[src/rtl/hqm_aw_if_prot_seq_pkg.sv]
// Shared types for the sequenced interface-protection block: FSM state encoding
// and a small constant helper used for sizing the drain/release counter.
package hqm_aw_if_prot_seq_pkg;

  typedef enum logic [1:0] {
    ST_IDLE     = 2'd0,
    ST_DRAIN    = 2'd1,
    ST_ISOLATED = 2'd2,
    ST_RELEASE  = 2'd3
  } prot_state_t;

  function automatic int max_int(input int a, input int b);
    return (a > b) ? a : b;
  endfunction

endpackage

[src/rtl/hqm_aw_if_prot_seq_ch_clamp.sv]
// One protected channel: clamp-mask flop plus the output mux selecting the
// clamp value or the live input bit.
module hqm_aw_if_prot_seq_ch_clamp (
  input  logic clk,
  input  logic rst_n,
  input  logic mask_next,
  input  logic clamp_val,
  input  logic in_bit,
  output logic mask,
  output logic out_bit
);

  always_ff @(posedge clk or negedge rst_n) begin
    if (!rst_n) begin
      mask <= 1'b0;
    end else begin
      mask <= mask_next;
    end
  end

  // Pass-through has no latency; only the select is registered.
  assign out_bit = mask ? clamp_val : in_bit;

endmodule

[src/rtl/hqm_aw_if_prot_seq.sv]
// FLR interface protection: drains per-channel activity, clamps idle channels,
// forces isolation on watchdog expiry and delays release for clean edges.
module hqm_aw_if_prot_seq
  import hqm_aw_if_prot_seq_pkg::*;
#(
  parameter int                NUM_CH        = 4,
  parameter logic [NUM_CH-1:0] CLAMP_VAL     = '0,
  parameter int                DRAIN_TIMEOUT = 16,
  parameter int                RELEASE_DLY   = 2
) (
  input  logic              clk,
  input  logic              rst_n,
  input  logic              flr_prep,
  input  logic [NUM_CH-1:0] in_data,
  input  logic [NUM_CH-1:0] in_busy,
  input  logic              clr_timeout,
  output logic [NUM_CH-1:0] out_data,
  output logic              iso_active,
  output logic              drain_done,
  output logic              drain_timeout_sticky
);

  localparam int CW = $clog2(max_int(DRAIN_TIMEOUT, RELEASE_DLY) + 1);

  prot_state_t       state_reg, state_next;
  logic [CW-1:0]     cnt_reg, cnt_next, cnt_inc;
  logic              sticky_reg, sticky_next;
  logic              drain_done_reg, drain_done_next;
  logic              timeout_set;
  logic [NUM_CH-1:0] clamp_mask, mask_next, mask_or;

  assign mask_or = clamp_mask | ~in_busy;
  assign cnt_inc = (&cnt_reg) ? cnt_reg : cnt_reg + 1'b1;

  always_comb begin
    state_next      = state_reg;
    cnt_next        = cnt_reg;
    mask_next       = clamp_mask;
    drain_done_next = 1'b0;
    timeout_set     = 1'b0;
    case (state_reg)
      ST_IDLE: begin
        if (flr_prep) begin
          state_next = ST_DRAIN;
          cnt_next   = '0;
        end
      end
      ST_DRAIN: begin
        mask_next = mask_or;
        cnt_next  = cnt_inc;
        // Withdrawal of the request outranks both completion and the watchdog.
        if (!flr_prep) begin
          state_next = ST_RELEASE;
          cnt_next   = '0;
        end else if (&mask_or) begin
          state_next      = ST_ISOLATED;
          drain_done_next = 1'b1;
        end else if ((DRAIN_TIMEOUT != 0) && (cnt_reg == CW'(DRAIN_TIMEOUT - 1))) begin
          state_next      = ST_ISOLATED;
          mask_next       = '1;
          timeout_set     = 1'b1;
          drain_done_next = 1'b1;
        end
      end
      ST_ISOLATED: begin
        mask_next = '1;
        if (!flr_prep) begin
          state_next = ST_RELEASE;
          cnt_next   = '0;
        end
      end
      ST_RELEASE: begin
        cnt_next = cnt_inc;
        // Re-request keeps the mask so the peer never sees an unclamp glitch.
        if (flr_prep) begin
          state_next = ST_DRAIN;
          cnt_next   = '0;
        end else if (cnt_reg == CW'(RELEASE_DLY - 1)) begin
          state_next = ST_IDLE;
          cnt_next   = '0;
          mask_next  = '0;
        end
      end
      default: begin
        state_next = ST_IDLE;
        mask_next  = '0;
        cnt_next   = '0;
      end
    endcase
    sticky_next = timeout_set ? 1'b1 : (clr_timeout ? 1'b0 : sticky_reg);
  end

  always_ff @(posedge clk or negedge rst_n) begin
    if (!rst_n) begin
      state_reg      <= ST_IDLE;
      cnt_reg        <= '0;
      sticky_reg     <= 1'b0;
      drain_done_reg <= 1'b0;
    end else begin
      state_reg      <= state_next;
      cnt_reg        <= cnt_next;
      sticky_reg     <= sticky_next;
      drain_done_reg <= drain_done_next;
    end
  end

  genvar gi;
  generate
    for (gi = 0; gi < NUM_CH; gi++) begin : g_ch
      hqm_aw_if_prot_seq_ch_clamp u_clamp (
        .clk       (clk),
        .rst_n     (rst_n),
        .mask_next (mask_next[gi]),
        .clamp_val (CLAMP_VAL[gi]),
        .in_bit    (in_data[gi]),
        .mask      (clamp_mask[gi]),
        .out_bit   (out_data[gi])
      );
    end
  endgenerate

  assign iso_active           = (state_reg == ST_ISOLATED) || (state_reg == ST_RELEASE);
  assign drain_done           = drain_done_reg;
  assign drain_timeout_sticky = sticky_reg;

endmodule

[config.mk]
export PLATFORM = ihp-sg13g2
export DESIGN_NAME = hqm_aw_if_prot_seq
export DESIGN_NICKNAME = d
export VERILOG_FILES = /design/src/rtl/hqm_aw_if_prot_seq_pkg.sv /design/src/rtl/hqm_aw_if_prot_seq_ch_clamp.sv /design/src/rtl/hqm_aw_if_prot_seq.sv
export SDC_FILE = /design/constraint.sdc
export NUM_CORES = 1
export LEC_CHECK = 0
export ABC_AREA = 1
export BUFFER_PORTS_ARGS = -buffer_cell sg13g2_buf_2
export CORE_AREA = 20 20 83 86
export CTS_CLUSTER_DIAMETER = 30
export DETAILED_ROUTE_END_ITERATION = 16
export DIE_AREA = 0 0 103 106
export PLACE_DENSITY_LB_ADDON = 0.12
export SLEW_MARGIN = 0
export SYNTH_ARGS = -nofsm -noshare
export SYNTH_HDL_FRONTEND = slang
export SYNTH_SLANG_ARGS = --single-unit
[constraint.sdc]
create_clock -name clk -period 1.19 [get_ports clk]
set_input_delay 0.238 -clock clk [delete_from_list [all_inputs] [get_ports clk]]
set_output_delay 0.238 -clock clk [all_outputs]
set_load 0.005 [all_outputs]
==> Word-level counts from Yosys, hierarchy flattened <==
Cells that the tools add are included.
{ "classes": {"reduce_logical": 9, "mux": 34, "bitwise_logic": 2, "add_sub_neg": 1, "n_eq_ne": 11} }
{ "ops": {"columns": ["operator", "count"], "rows": [
  ["5-bit two-way mux", 6],
  ["4-bit two-way mux", 5],
  ["5-bit case mux with 4 select lines", 1],
  ["2-bit two-way mux", 7],
  ["1-bit two-way mux", 13],
  ["4-bit case mux with 3 select lines", 1],
  ["2-bit inequality test (second input constant)", 4],
  ["2-bit case mux with 4 select lines", 1],
  ["4-bit AND reduction", 2],
  ["5-bit by 1-bit adder with 5-bit output (second input constant)", 1],
  ["5-bit by 1-bit equality test with 1-bit output (second input constant)", 1],
  ["5-bit by 4-bit equality test with 1-bit output (second input constant)", 1],
  ["5-bit AND reduction", 1],
  ["2-bit equality test (second input constant)", 2],
  ["4-bit inequality test (second input constant)", 1],
  ["4-bit inverter", 1],
  ["4-bit bitwise OR", 1],
  ["3-bit inequality test (second input constant)", 1],
  ["3-bit AND reduction", 1],
  ["3-bit nonzero test", 1],
  ["2-bit by 1-bit equality test with 1-bit output (second input constant)", 1],
  ["2-bit zero test", 1],
  ["2-bit AND reduction", 1],
  ["2-bit nonzero test", 1],
  ["1-bit logical OR", 1]
]} }
{ "totals": {"wordCells": 65, "output_inout_bits": 7, "input_bits": 12, "register_bits": 13} }

==> Longest topological paths before layout <==
Gate-level depths: netlist (run 1).
{ "depth": {"word_depth": 7, "ltp_mapped": 10} }

==> Modules after synthesis <==
Synthesis (run 1) repeated with hierarchy kept, for this count alone.
{ "unflattened": {"cells_unflattened": 121, "area_unflattened_um2": 1509.5} }
{ "by_module_without_submodules": {"columns": ["mod", "cells_per_inst", "area_each_um2", "n_inst"], "rows": [
  ["hqm_aw_if_prot_seq", 101, 1153.9, 1],
  ["hqm_aw_if_prot_seq_ch_clamp", 5, 88.9, 4]
]} }

==> Worst setup path after synthesis (run 1) <==
No wires, ideal clock.
{ "synth_path": {"kind": "reg-to-reg", "start": "register state_reg[1]", "end": "register cnt_reg[1]", "t_required_ns": 1.061, "setup_ns": 0.129, "stages_incl_launch_ff": 6, "t_arrival_ns": 0.726, "slack_ns": 0.334, "path_buffers": 0, "path_cell_list": "dfrbpq_1 > xnor2_1 > nand2_1 > inv_1 > nor3_1 > nor3_1"} }
{ "synth_between": {"elab_chain_cells": 3, "elab_cells_between_ends": 8} }
{ "synth_rtl": {"columns": ["element", "line_no", "source"], "rows": [
  ["start, declared", "hqm_aw_if_prot_seq.sv:25", "prot_state_t state_reg, state_next;"],
  ["start signal, assigned", "hqm_aw_if_prot_seq.sv:100", "state_reg <= state_next;"],
  ["2-bit equality test or 2-bit zero test (tied branches)", "hqm_aw_if_prot_seq.sv:41", "case (state_reg)"],
  ["2-bit inequality test (no line)", null, null],
  ["2-bit AND reduction (no line)", null, null],
  ["end signal, assigned", "hqm_aw_if_prot_seq.sv:101", "cnt_reg <= cnt_next;"],
  ["end, declared", "hqm_aw_if_prot_seq.sv:26", "logic [CW-1:0] cnt_reg, cnt_next, cnt_inc;"]
]} }
Parallel ways exist; a longest one is shown, timed or not.
A chain may end at the register's enable or synchronous reset.

==> Worst setup path in the final report (run 1) <==
Ends and elaborated chain as after synthesis.

==> reports/results.tsv, run 1 <==
stage	metric	value	unit
routing	1st-iter DRT viols	26	
sta	Period minus WS final	1040	ps
global_route	All-Layer GR Usage	3.59	%
power_and_ir_drop	PD cells	963	nW/um2
power_and_ir_drop	net switching power	0.490	mW
floorplanning	Top-Level Pins	19	
place	placed inst area	1570	um2
final_layout	area grow syn2layout	12.3	%
yosys	main combinational cell family by area after synthesis	simple AND/OR/NAND/NOR gates	
outcome	status	complete, no violations	
sta	Slew HR	91.2	%
cts	Hold-fix buffers, CTS	0	
setup_path	CP startpoint kind	flop	
setup_path	reg2reg end	cnt_reg[1]	
yosys	Synth top area share	44.5	%
final_layout	nets	143	
sta	final worst-path cycle share	87.5	%
setup_path	RR Startpoint	state_reg[1]	
yosys	syn_area_per_cell	12.9	um2
cts	post-CTS sizing	0	
job	Max Cap Viol	0	
setup_path	CP Max Fanout	8	
routing	via count	702	
setup_path	Critical Path RT	1240	ps
global_route	GRT Residual Overflow	0	
yosys	Yosys warning count	1	
floorplanning	Die ar.	10900	um2
floorplanning	die width	103	um
setup_path	CP endpoint kind	flop	
floorplanning	n_taps	0	
final_layout	number of diodes	0	
setup_path	worst reg2reg path depth	5	
yosys	simple-gate share of the synthesized area	35.9	%
min_path	Worst Hold Launch	clr_timeout	
yosys	dominant cells by area after synthesis	dfrbpq_1, nand2_1, nor2_1	
yosys	mux contribution to synthesized area	0	%
sta	TNS Setup	0	ps
power_and_ir_drop	total power	1.55	mW
routing	detail-routed via count per cell	5.40	
global_route	largest net degree at the start of global routing	9	
yosys	area of the mapped netlist	1430	um2
yosys	register bit total from synthesis	13	
final_layout	sequential cell area	637	um2
yosys	Mapped Nets	123	
power_and_ir_drop	Combinational Power Share	35.1	%
routing	post-route DRC violation count	0	
sta	Slew Limit Fails	0	
routing	Antenna Nets Post-Route	0	
power_and_ir_drop	Sw Share	31.7	%
cts	H-tree depth	1	
routing	drt first pass iters	4	
setup_path	reg2reg setup slack	150	ps
yosys	Unique masters post-synth	16	
sta	clk_skew	4.03	ps
final_layout	most frequent cells in the layout	buf_2, nand2_1, inv_1	
power_and_ir_drop	Peak VDD IR	6.62	mV
yosys	fraction of the mapped netlist area in compound gates	8.25	%
cts	clk slew on worst S/H paths	70	ps
cts	CTS tree	built	
power_and_ir_drop	leak pwr	138	nW
floorplanning	Rows	16	
min_path	worst hold path depth	3	
sta	max-fanout violation count	0	
final_layout	max reg flops	5	
yosys	register area share after synthesis	44.5	%
sta	final hold violations	0	
sta	RSZ-0062 raised after global routing	no	
global_route	vias in the first global route	718	
min_path	worst hold endpoint	drain_timeout_sticky	
cts	Longest Clk Path Bufs	2	
yosys	Synth Instances	111	
routing	final wirelength	2.59	mm
place	Final HPWL DP	2.16	mm
yosys	xor and xnor area share after synthesis	2.03	%
floorplanning	Die Y-Extent	106	um
final_layout	share of layout cells above drive strength 1	26.2	%
floorplanning	initial core utilization	37.9	%
power_and_ir_drop	clock network power share	9.0	%
sta	Least-Margin Pin Slew	220	ps
setup_path	WS Path Type	reg2reg	
place	port buffer count	18	
setup_path	Crit path arrival time	1090	ps
yosys	Yosys top cell by area	dfrbpq_1	
final_layout	post-route insts no fill	130	
cts	TritonCTS Buffers	3	
final_layout	leading cell type in the layout, fill and taps excluded	buf_2	
cts	clock sinks	13	
power_and_ir_drop	Seq pwr share	55.8	%
final_layout	Multi-input gate area	660	um2
min_path	Min-Delay Path Class	in2reg	
place	placed cell count	126	
cts	clk root buf	buf_2	
sta	Final Setup Violations	0	
global_route	initial antenna violation count	0	
final_layout	final instance area	1610	um2
power_and_ir_drop	P_int	1.06	mW
routing	wire per inst	20.0	um
place	GPL Wtd Cong	0.485	
cts	Post-CTS Setup Bufs	0	
final_layout	Filler cells	257	
floorplanning	Core Footprint	3770	um2
sta	hold slack	272	ps
global_route	first-pass GRT wire length	4.22	mm
cts	Worst-Skew Late Latency	170	ps
sta	fmax	960	MHz
[cell type report]
cell class	count	area share (%)
Clock buffer	3	1.69
Timing Repair Buffer	19	10.7
Clock inverter	1	0.339
Multi-Input combinational cell	76	41.1
Inverter	18	6.44
Sequential cell	13	39.7
[worst max-delay path by stage]
stage / startpoint / to / slack (ps) / depth (start not counted)
global placement: flr_prep / cnt_reg[1] / 140 / 6
CTS: state_reg[1] / cnt_reg[1] / 140 / 5
floorplan: state_reg[1] / cnt_reg[1] / 330 / 5
global route: state_reg[1] / cnt_reg[1] / 30 / 5
detailed placement: flr_prep / cnt_reg[1] / 140 / 6
finish: state_reg[1] / cnt_reg[1] / 150 / 5
[through the flow]
| step | util (%) | setup WS, ps |
|---|---|---|
| floorplan | - | 334 |
| global placement | 41.7 | 145 |
| detailed placement | 41.7 | 139 |
| CTS | 42.5 | 136 |
| global route | 42.5 | 28.0 |
| finish | 42.5 | 149 |
[layer usage]
metal | vias to the layer above | routed length (um) | global-route usage (%)
Metal1 | 387 | - | -
Metal4 | 0 | 27 | 0
Metal2 | 308 | 1350 | 9.01
Metal5 | - | 0 | 0
Metal3 | 7 | 1220 | 5.83
[power groups by stage]
| stage | logic [mW] | clock network, mW | registers (mW) |
|---|---|---|---|
| 5_1_grt | 0.621 | 0.160 | 0.879 |
| 3_5_place_dp | 0.546 | 0 | 0.877 |
| 2_1_floorplan | 0.409 | 0 | 0.858 |
| 3_3_place_gp | 0.542 | 0 | 0.878 |
| 4_1_cts | 0.546 | 0.146 | 0.866 |
| 6_report | 0.543 | 0.139 | 0.863 |
[cell usage after synthesis]
cell type,count
dfrbpq_1,13
a21oi_1,4
nand3_1,10
buf_1,4
xnor2_1,2
o21ai_1,9
nand2_2,5
nand2_1,18
inv_2,3
nor2b_1,7
inv_1,15
nand2b_1,1
nor3_1,2
nor2b_2,1
nor2_2,3
nor2_1,14
[worst max-delay path, stage by stage (launching register included)]
cell and delay, ps:
dfrbpq_1 290, xnor2_1 140, nand2_1 230, inv_1 100, nor3_1 60, nor3_1 100
[logic make-up (layout without fill, tap and decap cells)]
logic type,Yosys count,in the layout
compound gates,13,13
xor+xnor,2,2
buf+inv,22,41
flops,13,13
simple gates,61,61
No activity file was read; power rests on OpenSTA's default activity.
==> inputs of run 2 (changes only) <==
- ABC_AREA: 1 -> default
==> run 2 against run 1 <==
  * Synthesized cell count fell by 21%
  * Die area did not move
  * Combinational power fell by 19%
  * Sequential power rose by 0.6%
  * Clock power rose by 9%
  * Synthesized area fell by 8.0%
  * Global-route usage fell by 0.26 points
==> reports/results.tsv, run 2 <==
stage	metric	value	unit	change
cts	clk root buf	buf_2		
yosys	register bit total from synthesis	13		unchanged
min_path	Min-Delay Path Class	in2reg		
power_and_ir_drop	net switching power	0.413	mW	-16%
outcome	status	complete, no violations		
routing	via count	623		-11%
sta	Worst Slack Setup Final	132	ps	-17.2 ps
setup_path	CP startpoint kind	flop		
floorplanning	Top-Level Pins	19		unchanged
power_and_ir_drop	Combinational Power Share	30.1	%	-5.0 points
floorplanning	Core Footprint	3770	um2	unchanged
routing	Metal2 wire length	1.28	mm	-4.8%
cts	H-tree depth	1		unchanged
setup_path	Critical Path RT	1230	ps	about the same
place	Final HPWL DP	1.93	mm	-11%
global_route	vias in the first global route	662		-7.8%
power_and_ir_drop	Peak VDD IR	6.52	mV	-1.4%
global_route	Metal2 Use GR	8.00	%	-1.0 points
routing	detail-routed via count per cell	5.82		+7.8%
yosys	Mapped Nets	100		-19%
floorplanning	Rows	16		unchanged
final_layout	nets	120		-16%
job	Max Cap Viol	0		unchanged
power_and_ir_drop	clock network power share	10.4	%	+1.4 points
sta	Period minus WS final	1060	ps	+17.2 ps
final_layout	Filler cells	241		-6.2%
yosys	fraction of the mapped netlist area in compound gates	16.8	%	+8.6 points
floorplanning	die width	103	um	unchanged
yosys	simple-gate share of the synthesized area	28.8	%	-7.1 points
final_layout	share of layout cells above drive strength 1	19.6	%	-6.5 points
sta	TNS Setup	0	ps	unchanged
global_route	largest net degree at the start of global routing	9		unchanged
final_layout	final core utilization	39.5	%	-3.1 points
sta	hold slack	240	ps	-31.5 ps
yosys	dominant cells by area after synthesis	dfrbpq_1, nor2b_1, a21oi_1		
cts	Longest Clk Path Bufs	2		unchanged
final_layout	leading cell type in the layout, fill and taps excluded	buf_2		
setup_path	CP endpoint kind	flop		
global_route	Most Crowded Layer GR	Metal2		
power_and_ir_drop	leak pwr	148	nW	+7.6%
global_route	GR Util Metal4	0	%	unchanged
cts	clk slew on worst S/H paths	80	ps	about the same
power_and_ir_drop	PD cells	980	nW/um2	+1.8%
min_path	worst hold path depth	3		unchanged
yosys	xor and xnor area share after synthesis	1.10	%	-0.93 points
place	GPL Wtd Cong	0.467		-3.7%
global_route	All-Layer GR Usage	3.33	%	-0.26 points
power_and_ir_drop	Sw Share	28.3	%	-3.4 points
global_route	GRT Residual Overflow	0		unchanged
sta	fmax	945	MHz	-1.6%
final_layout	area grow syn2layout	13.2	%	
final_layout	number of diodes	0		unchanged
setup_path	CP Max Fanout	7		-1
place	port buffer count	18		unchanged
yosys	leading register cell type out of synthesis	dfrbpq_1		
floorplanning	n_taps	0		unchanged
routing	Metal4 WL post-DR	14	um	-48%
routing	Antenna Nets Post-Route	0		unchanged
yosys	Yosys warning count	1		unchanged
global_route	first-pass GRT wire length	3.87	mm	-8.4%
yosys	mux contribution to synthesized area	0	%	unchanged
cts	CTS tree	built		
global_route	initial antenna violation count	0		unchanged
sta	Final Setup Violations	0		unchanged
place	Setup WS pre-CTS	158	ps	+18.4 ps
power_and_ir_drop	P_int	1.05	mW	-0.95%
routing	wire per inst	23.1	um	+16%
power_and_ir_drop	total power	1.46	mW	-5.6%
sta	Least-Margin Pin Slew	215	ps	-5.22 ps
routing	final wirelength	2.48	mm	-4.5%
cts	post-CTS sizing	0		unchanged
setup_path	worst reg2reg path depth	4		-1
yosys	most frequent cell after synthesis	dfrbpq_1		
yosys	syn_area_per_cell	14.9	um2	+16%
yosys	Synth top area share	48.4	%	+3.9 points
setup_path	WS Path Type	reg2reg		
sta	Slew HR	91.4	%	+0.21 points
sta	max-fanout violation count	0		unchanged
yosys	Synth Instances	88		-21%
setup_path	Crit path arrival time	1100	ps	about the same
floorplanning	Die Y-Extent	106	um	unchanged
final_layout	sequential cell area	637	um2	unchanged
sta	final hold violations	0		unchanged
sta	RSZ-0062 raised after global routing	no		
yosys	Commonest cells post-synth	dfrbpq_1, nor2b_1, a21oi_1		
sta	final worst-path cycle share	88.9	%	+1.4 points
routing	DR WL Metal3	1.18	mm	-3.4%
yosys	Unique masters post-synth	19		+3
cts	clock sinks	13		unchanged
final_layout	most frequent cells in the layout	buf_2, dfrbpq_1, nor2b_1		
cts	Hold-fix buffers, CTS	0		unchanged
sta	Slew Limit Fails	0		unchanged
cts	Worst-Skew Late Latency	180	ps	about the same
yosys	main combinational cell family by area after synthesis	simple AND/OR/NAND/NOR gates		
routing	1st-iter DRT viols	25		-3.8%
floorplanning	initial core utilization	34.9	%	-3.0 points
routing	post-route DRC violation count	0		unchanged
sta	clk_skew	6.11	ps	+2.08 ps
yosys	register area share after synthesis	48.4	%	+3.9 points
power_and_ir_drop	Seq pwr share	59.5	%	+3.7 points
cts	TritonCTS Buffers	3		unchanged
global_route	Metal3 Use GR	5.66	%	-0.16 points
final_layout	Multi-input gate area	615	um2	-6.9%
yosys	Yosys top cell by area	dfrbpq_1		
routing	drt first pass iters	4		unchanged
final_layout	max reg flops	5		unchanged
floorplanning	Die ar.	10900	um2	unchanged
cts	Post-CTS Setup Bufs	0		unchanged
yosys	area of the mapped netlist	1320	um2	-8.0%
[run 2: cell types whose count changed after synthesis, sizes merged, moves of 3 or more]
| cell | before | now |
|---|---|---|
| nand2 | 23 | 6 |
| inv | 18 | 5 |
| nor2 | 17 | 7 |
| nand3 | 10 | 1 |
| and2 | 0 | 5 |
| nand2b | 1 | 6 |
| a21oi | 4 | 8 |
| a221oi | 0 | 4 |
| o21ai | 9 | 5 |
| a22oi | 0 | 3 |
| nand4 | 0 | 3 |
[run 2: final cells by class]
| class | instances | area share, % |
|---|---|---|
| Sequential cell | 13 | 42.8 |
| Multi-Input combinational cell | 65 | 41.3 |
| Timing Repair Buffer | 20 | 11.9 |
| Clock buffer | 3 | 1.83 |
| Inverter | 5 | 1.83 |
| Clock inverter | 1 | 0.365 |
[run 2: critical path, stage by stage (launching register included)]
cell and delay, ps:
dfrbpq_1 260, nand4_1 170, or2_1 170, or2_1 170, a221oi_1 150
[run 2: power by group through the flow]
stage               Sequential (mW)  Combinational [mW]  Clock (mW)
CTS                           0.867               0.446       0.155
finish                        0.868               0.440       0.152
global route                  0.884               0.502       0.170
floorplan                     0.860               0.334           0
detailed placement            0.882               0.442           0
global placement              0.882               0.442           0
[run 2: stage by stage]
step | std cells | cell area [um2]
finish | 107 | 1490
global route | 107 | 1490
CTS | 107 | 1490
detailed placement | 103 | 1460
global placement | 103 | 1460
floorplan | 88 | 1320
[run 2: final timing paths]
path	start	to	slack (ps)
setup / recovery	cnt_reg[1]	g_ch[0].u_clamp.mask	130
hold / removal	clr_timeout	drain_timeout_sticky	240
setup reg to reg	cnt_reg[1]	g_ch[0].u_clamp.mask	130
hold reg to reg	drain_timeout_sticky	drain_timeout_sticky	300
max in group asynchronous	rst_n	drain_timeout_sticky	610
min in group asynchronous	rst_n	cnt_reg[1]	300
[run 2: per-layer routing]
metal   share of wire [%]  vias to the layer above
Metal2                 52                      271
Metal5                  0                        -
Metal1                  -                      350
Metal4               0.57                        0
Metal3                 48                        2
[run 2: cell families (layout without fill, tap and decap cells)]
| logic type | Yosys count | count (layout) |
|---|---|---|
| AND/OR/NAND/NOR | 43 | 43 |
| AO/OA/AOI/OAI | 21 | 21 |
| flip-flops | 13 | 13 |
| buffers and inverters | 10 | 29 |
| XOR/XNOR | 1 | 1 |
==> inputs of run 3 (changes only) <==
- PLACE_DENSITY: default -> 0.51
- PLACE_DENSITY_LB_ADDON: 0.12 -> default
==> run 3 against run 2 <==
  * Maximum frequency decreased by 2.9%
  * Routed wire length shrank 6.2%
  * Via count is 2.1% lower
==> reports/results.tsv, run 3 (synthesis results as in run 2) <==
stage	metric	value	unit	change
floorplanning	Rows	16		unchanged
place	GPL Wtd Cong	0.480		+2.8%
sta	Least-Margin Pin Slew	215	ps	-0.342 ps
sta	final hold violations	0		unchanged
place	Final HPWL DP	1.85	mm	-4.5%
routing	final wirelength	2.32	mm	-6.2%
floorplanning	Die ar.	10900	um2	unchanged
global_route	initial antenna violation count	0		unchanged
final_layout	share of layout cells above drive strength 1	20.6	%	+0.93 points
sta	clk_skew	11.5	ps	+5.42 ps
setup_path	CP Max Fanout	7		unchanged
setup_path	Critical Path RT	1220	ps	about the same
floorplanning	Top-Level Pins	19		unchanged
global_route	vias in the first global route	638		-3.6%
routing	1st-iter DRT viols	37		+48%
cts	Post-CTS Setup Bufs	0		unchanged
sta	Period minus WS final	1090	ps	+31.7 ps
power_and_ir_drop	leak pwr	148	nW	-0.22%
sta	Slew Limit Fails	0		unchanged
sta	Final Setup Violations	0		unchanged
final_layout	max reg flops	5		unchanged
floorplanning	die width	103	um	unchanged
final_layout	most frequent cells in the layout	buf_2, dfrbpq_1, nor2b_1		
power_and_ir_drop	total power	1.44	mW	-1.0%
power_and_ir_drop	Peak VDD IR	4.35	mV	-33%
outcome	status	complete, no violations		
routing	post-route DRC violation count	0		unchanged
cts	Hold-fix buffers, CTS	0		unchanged
final_layout	post-route insts no fill	107		unchanged
cts	clk root buf	buf_2		
sta	Slew HR	91.4	%	about the same
sta	max-fanout violation count	0		unchanged
sta	hold slack	256	ps	+15.9 ps
cts	clock sinks	13		unchanged
setup_path	Crit path arrival time	1120	ps	+20 ps
cts	post-CTS sizing	0		unchanged
cts	Worst-Skew Late Latency	170	ps	about the same
place	placed cell count	103		unchanged
cts	Longest Clk Path Bufs	2		unchanged
place	port buffer count	18		unchanged
min_path	Min-Delay Path Class	in2reg		
final_layout	nets	120		unchanged
final_layout	area grow syn2layout	13.4	%	
sta	RSZ-0062 raised after global routing	no		
sta	final worst-path cycle share	91.6	%	+2.7 points
global_route	first-pass GRT wire length	3.77	mm	-2.4%
routing	Antenna Nets Post-Route	0		unchanged
floorplanning	Die Y-Extent	106	um	unchanged
final_layout	Filler cells	245		+1.7%
cts	clk slew on worst S/H paths	80	ps	about the same
power_and_ir_drop	PD cells	969	nW/um2	-1.1%
cts	TritonCTS Buffers	3		unchanged
global_route	largest net degree at the start of global routing	9		unchanged
floorplanning	Core Footprint	3770	um2	unchanged
sta	fmax	917	MHz	-2.9%
final_layout	leading cell type in the layout, fill and taps excluded	buf_2		
global_route	All-Layer GR Usage	3.18	%	-0.15 points
setup_path	CP startpoint kind	flop		
routing	wire per inst	21.7	um	-6.2%
cts	H-tree depth	1		unchanged
floorplanning	n_taps	0		unchanged
setup_path	WS Path Type	reg2reg		
job	Max Cap Viol	0		unchanged
floorplanning	initial core utilization	34.9	%	unchanged
setup_path	CP endpoint kind	flop		
cts	CTS tree	built		
final_layout	number of diodes	0		unchanged
routing	drt first pass iters	4		unchanged
global_route	GRT Residual Overflow	0		unchanged
sta	TNS Setup	0	ps	unchanged
routing	detail-routed via count per cell	5.70		-2.1%
routing	via count	610		-2.1%
## run 3: layer usage
layer   routed length, um  GRT usage, %  vias up
Metal1                  -             -      350
Metal2               1240          7.40      254
Metal3               1060          5.56        6
Metal4                 18             0        0
Metal5                  0             0        -
## run 3: layout make-up
class                      count  area [um2]  area share [%]
clock inverter                 1        5.44           0.365
timing repair buffer          20         180            12.0
multi-input combinational     65         615            41.2
sequential                    13         637            42.7
clock buffer                   3        27.2            1.82
inverter                       5        27.2            1.82
## run 3: report_power, final
| group | internal [mW] | total, mW | switching, mW |
|---|---|---|---|
| combinational | 0.220 | 0.437 | 0.217 |
| clock | 0.0533 | 0.141 | 0.0873 |
| sequential | 0.774 | 0.867 | 0.0930 |
| total | 1.05 | 1.44 | 0.397 |
## run 3: worst paths after layout
kind | cells after the start | endpoint | slack [ps] | start
max | 4 | g_ch[2].u_clamp.mask | 100 | cnt_reg[1]
min | 3 | drain_timeout_sticky | 260 | clr_timeout
max reg2reg | 4 | g_ch[2].u_clamp.mask | 100 | cnt_reg[1]
min reg2reg | 2 | drain_timeout_sticky | 300 | drain_timeout_sticky
max in group asynchronous | 2 | g_ch[1].u_clamp.mask | 700 | rst_n
min in group asynchronous | 1 | cnt_reg[0] | 280 | rst_n
## run 3: worst max-delay path: stages, from the launching register on
cell	delay, ps
dfrbpq_1	260
nand4_1	180
or2_1	180
or2_1	170
a221oi_1	150
## run 3: per-stage QoR
step	area [um2]	utilization [%]	setup WS, ps
after floorplan	1320	-	288
after global placement	1460	38.7	144
after CTS	1490	39.5	87.6
after detailed placement	1460	38.7	144
after global routing	1490	39.5	17.4
final	1490	39.5	99.9
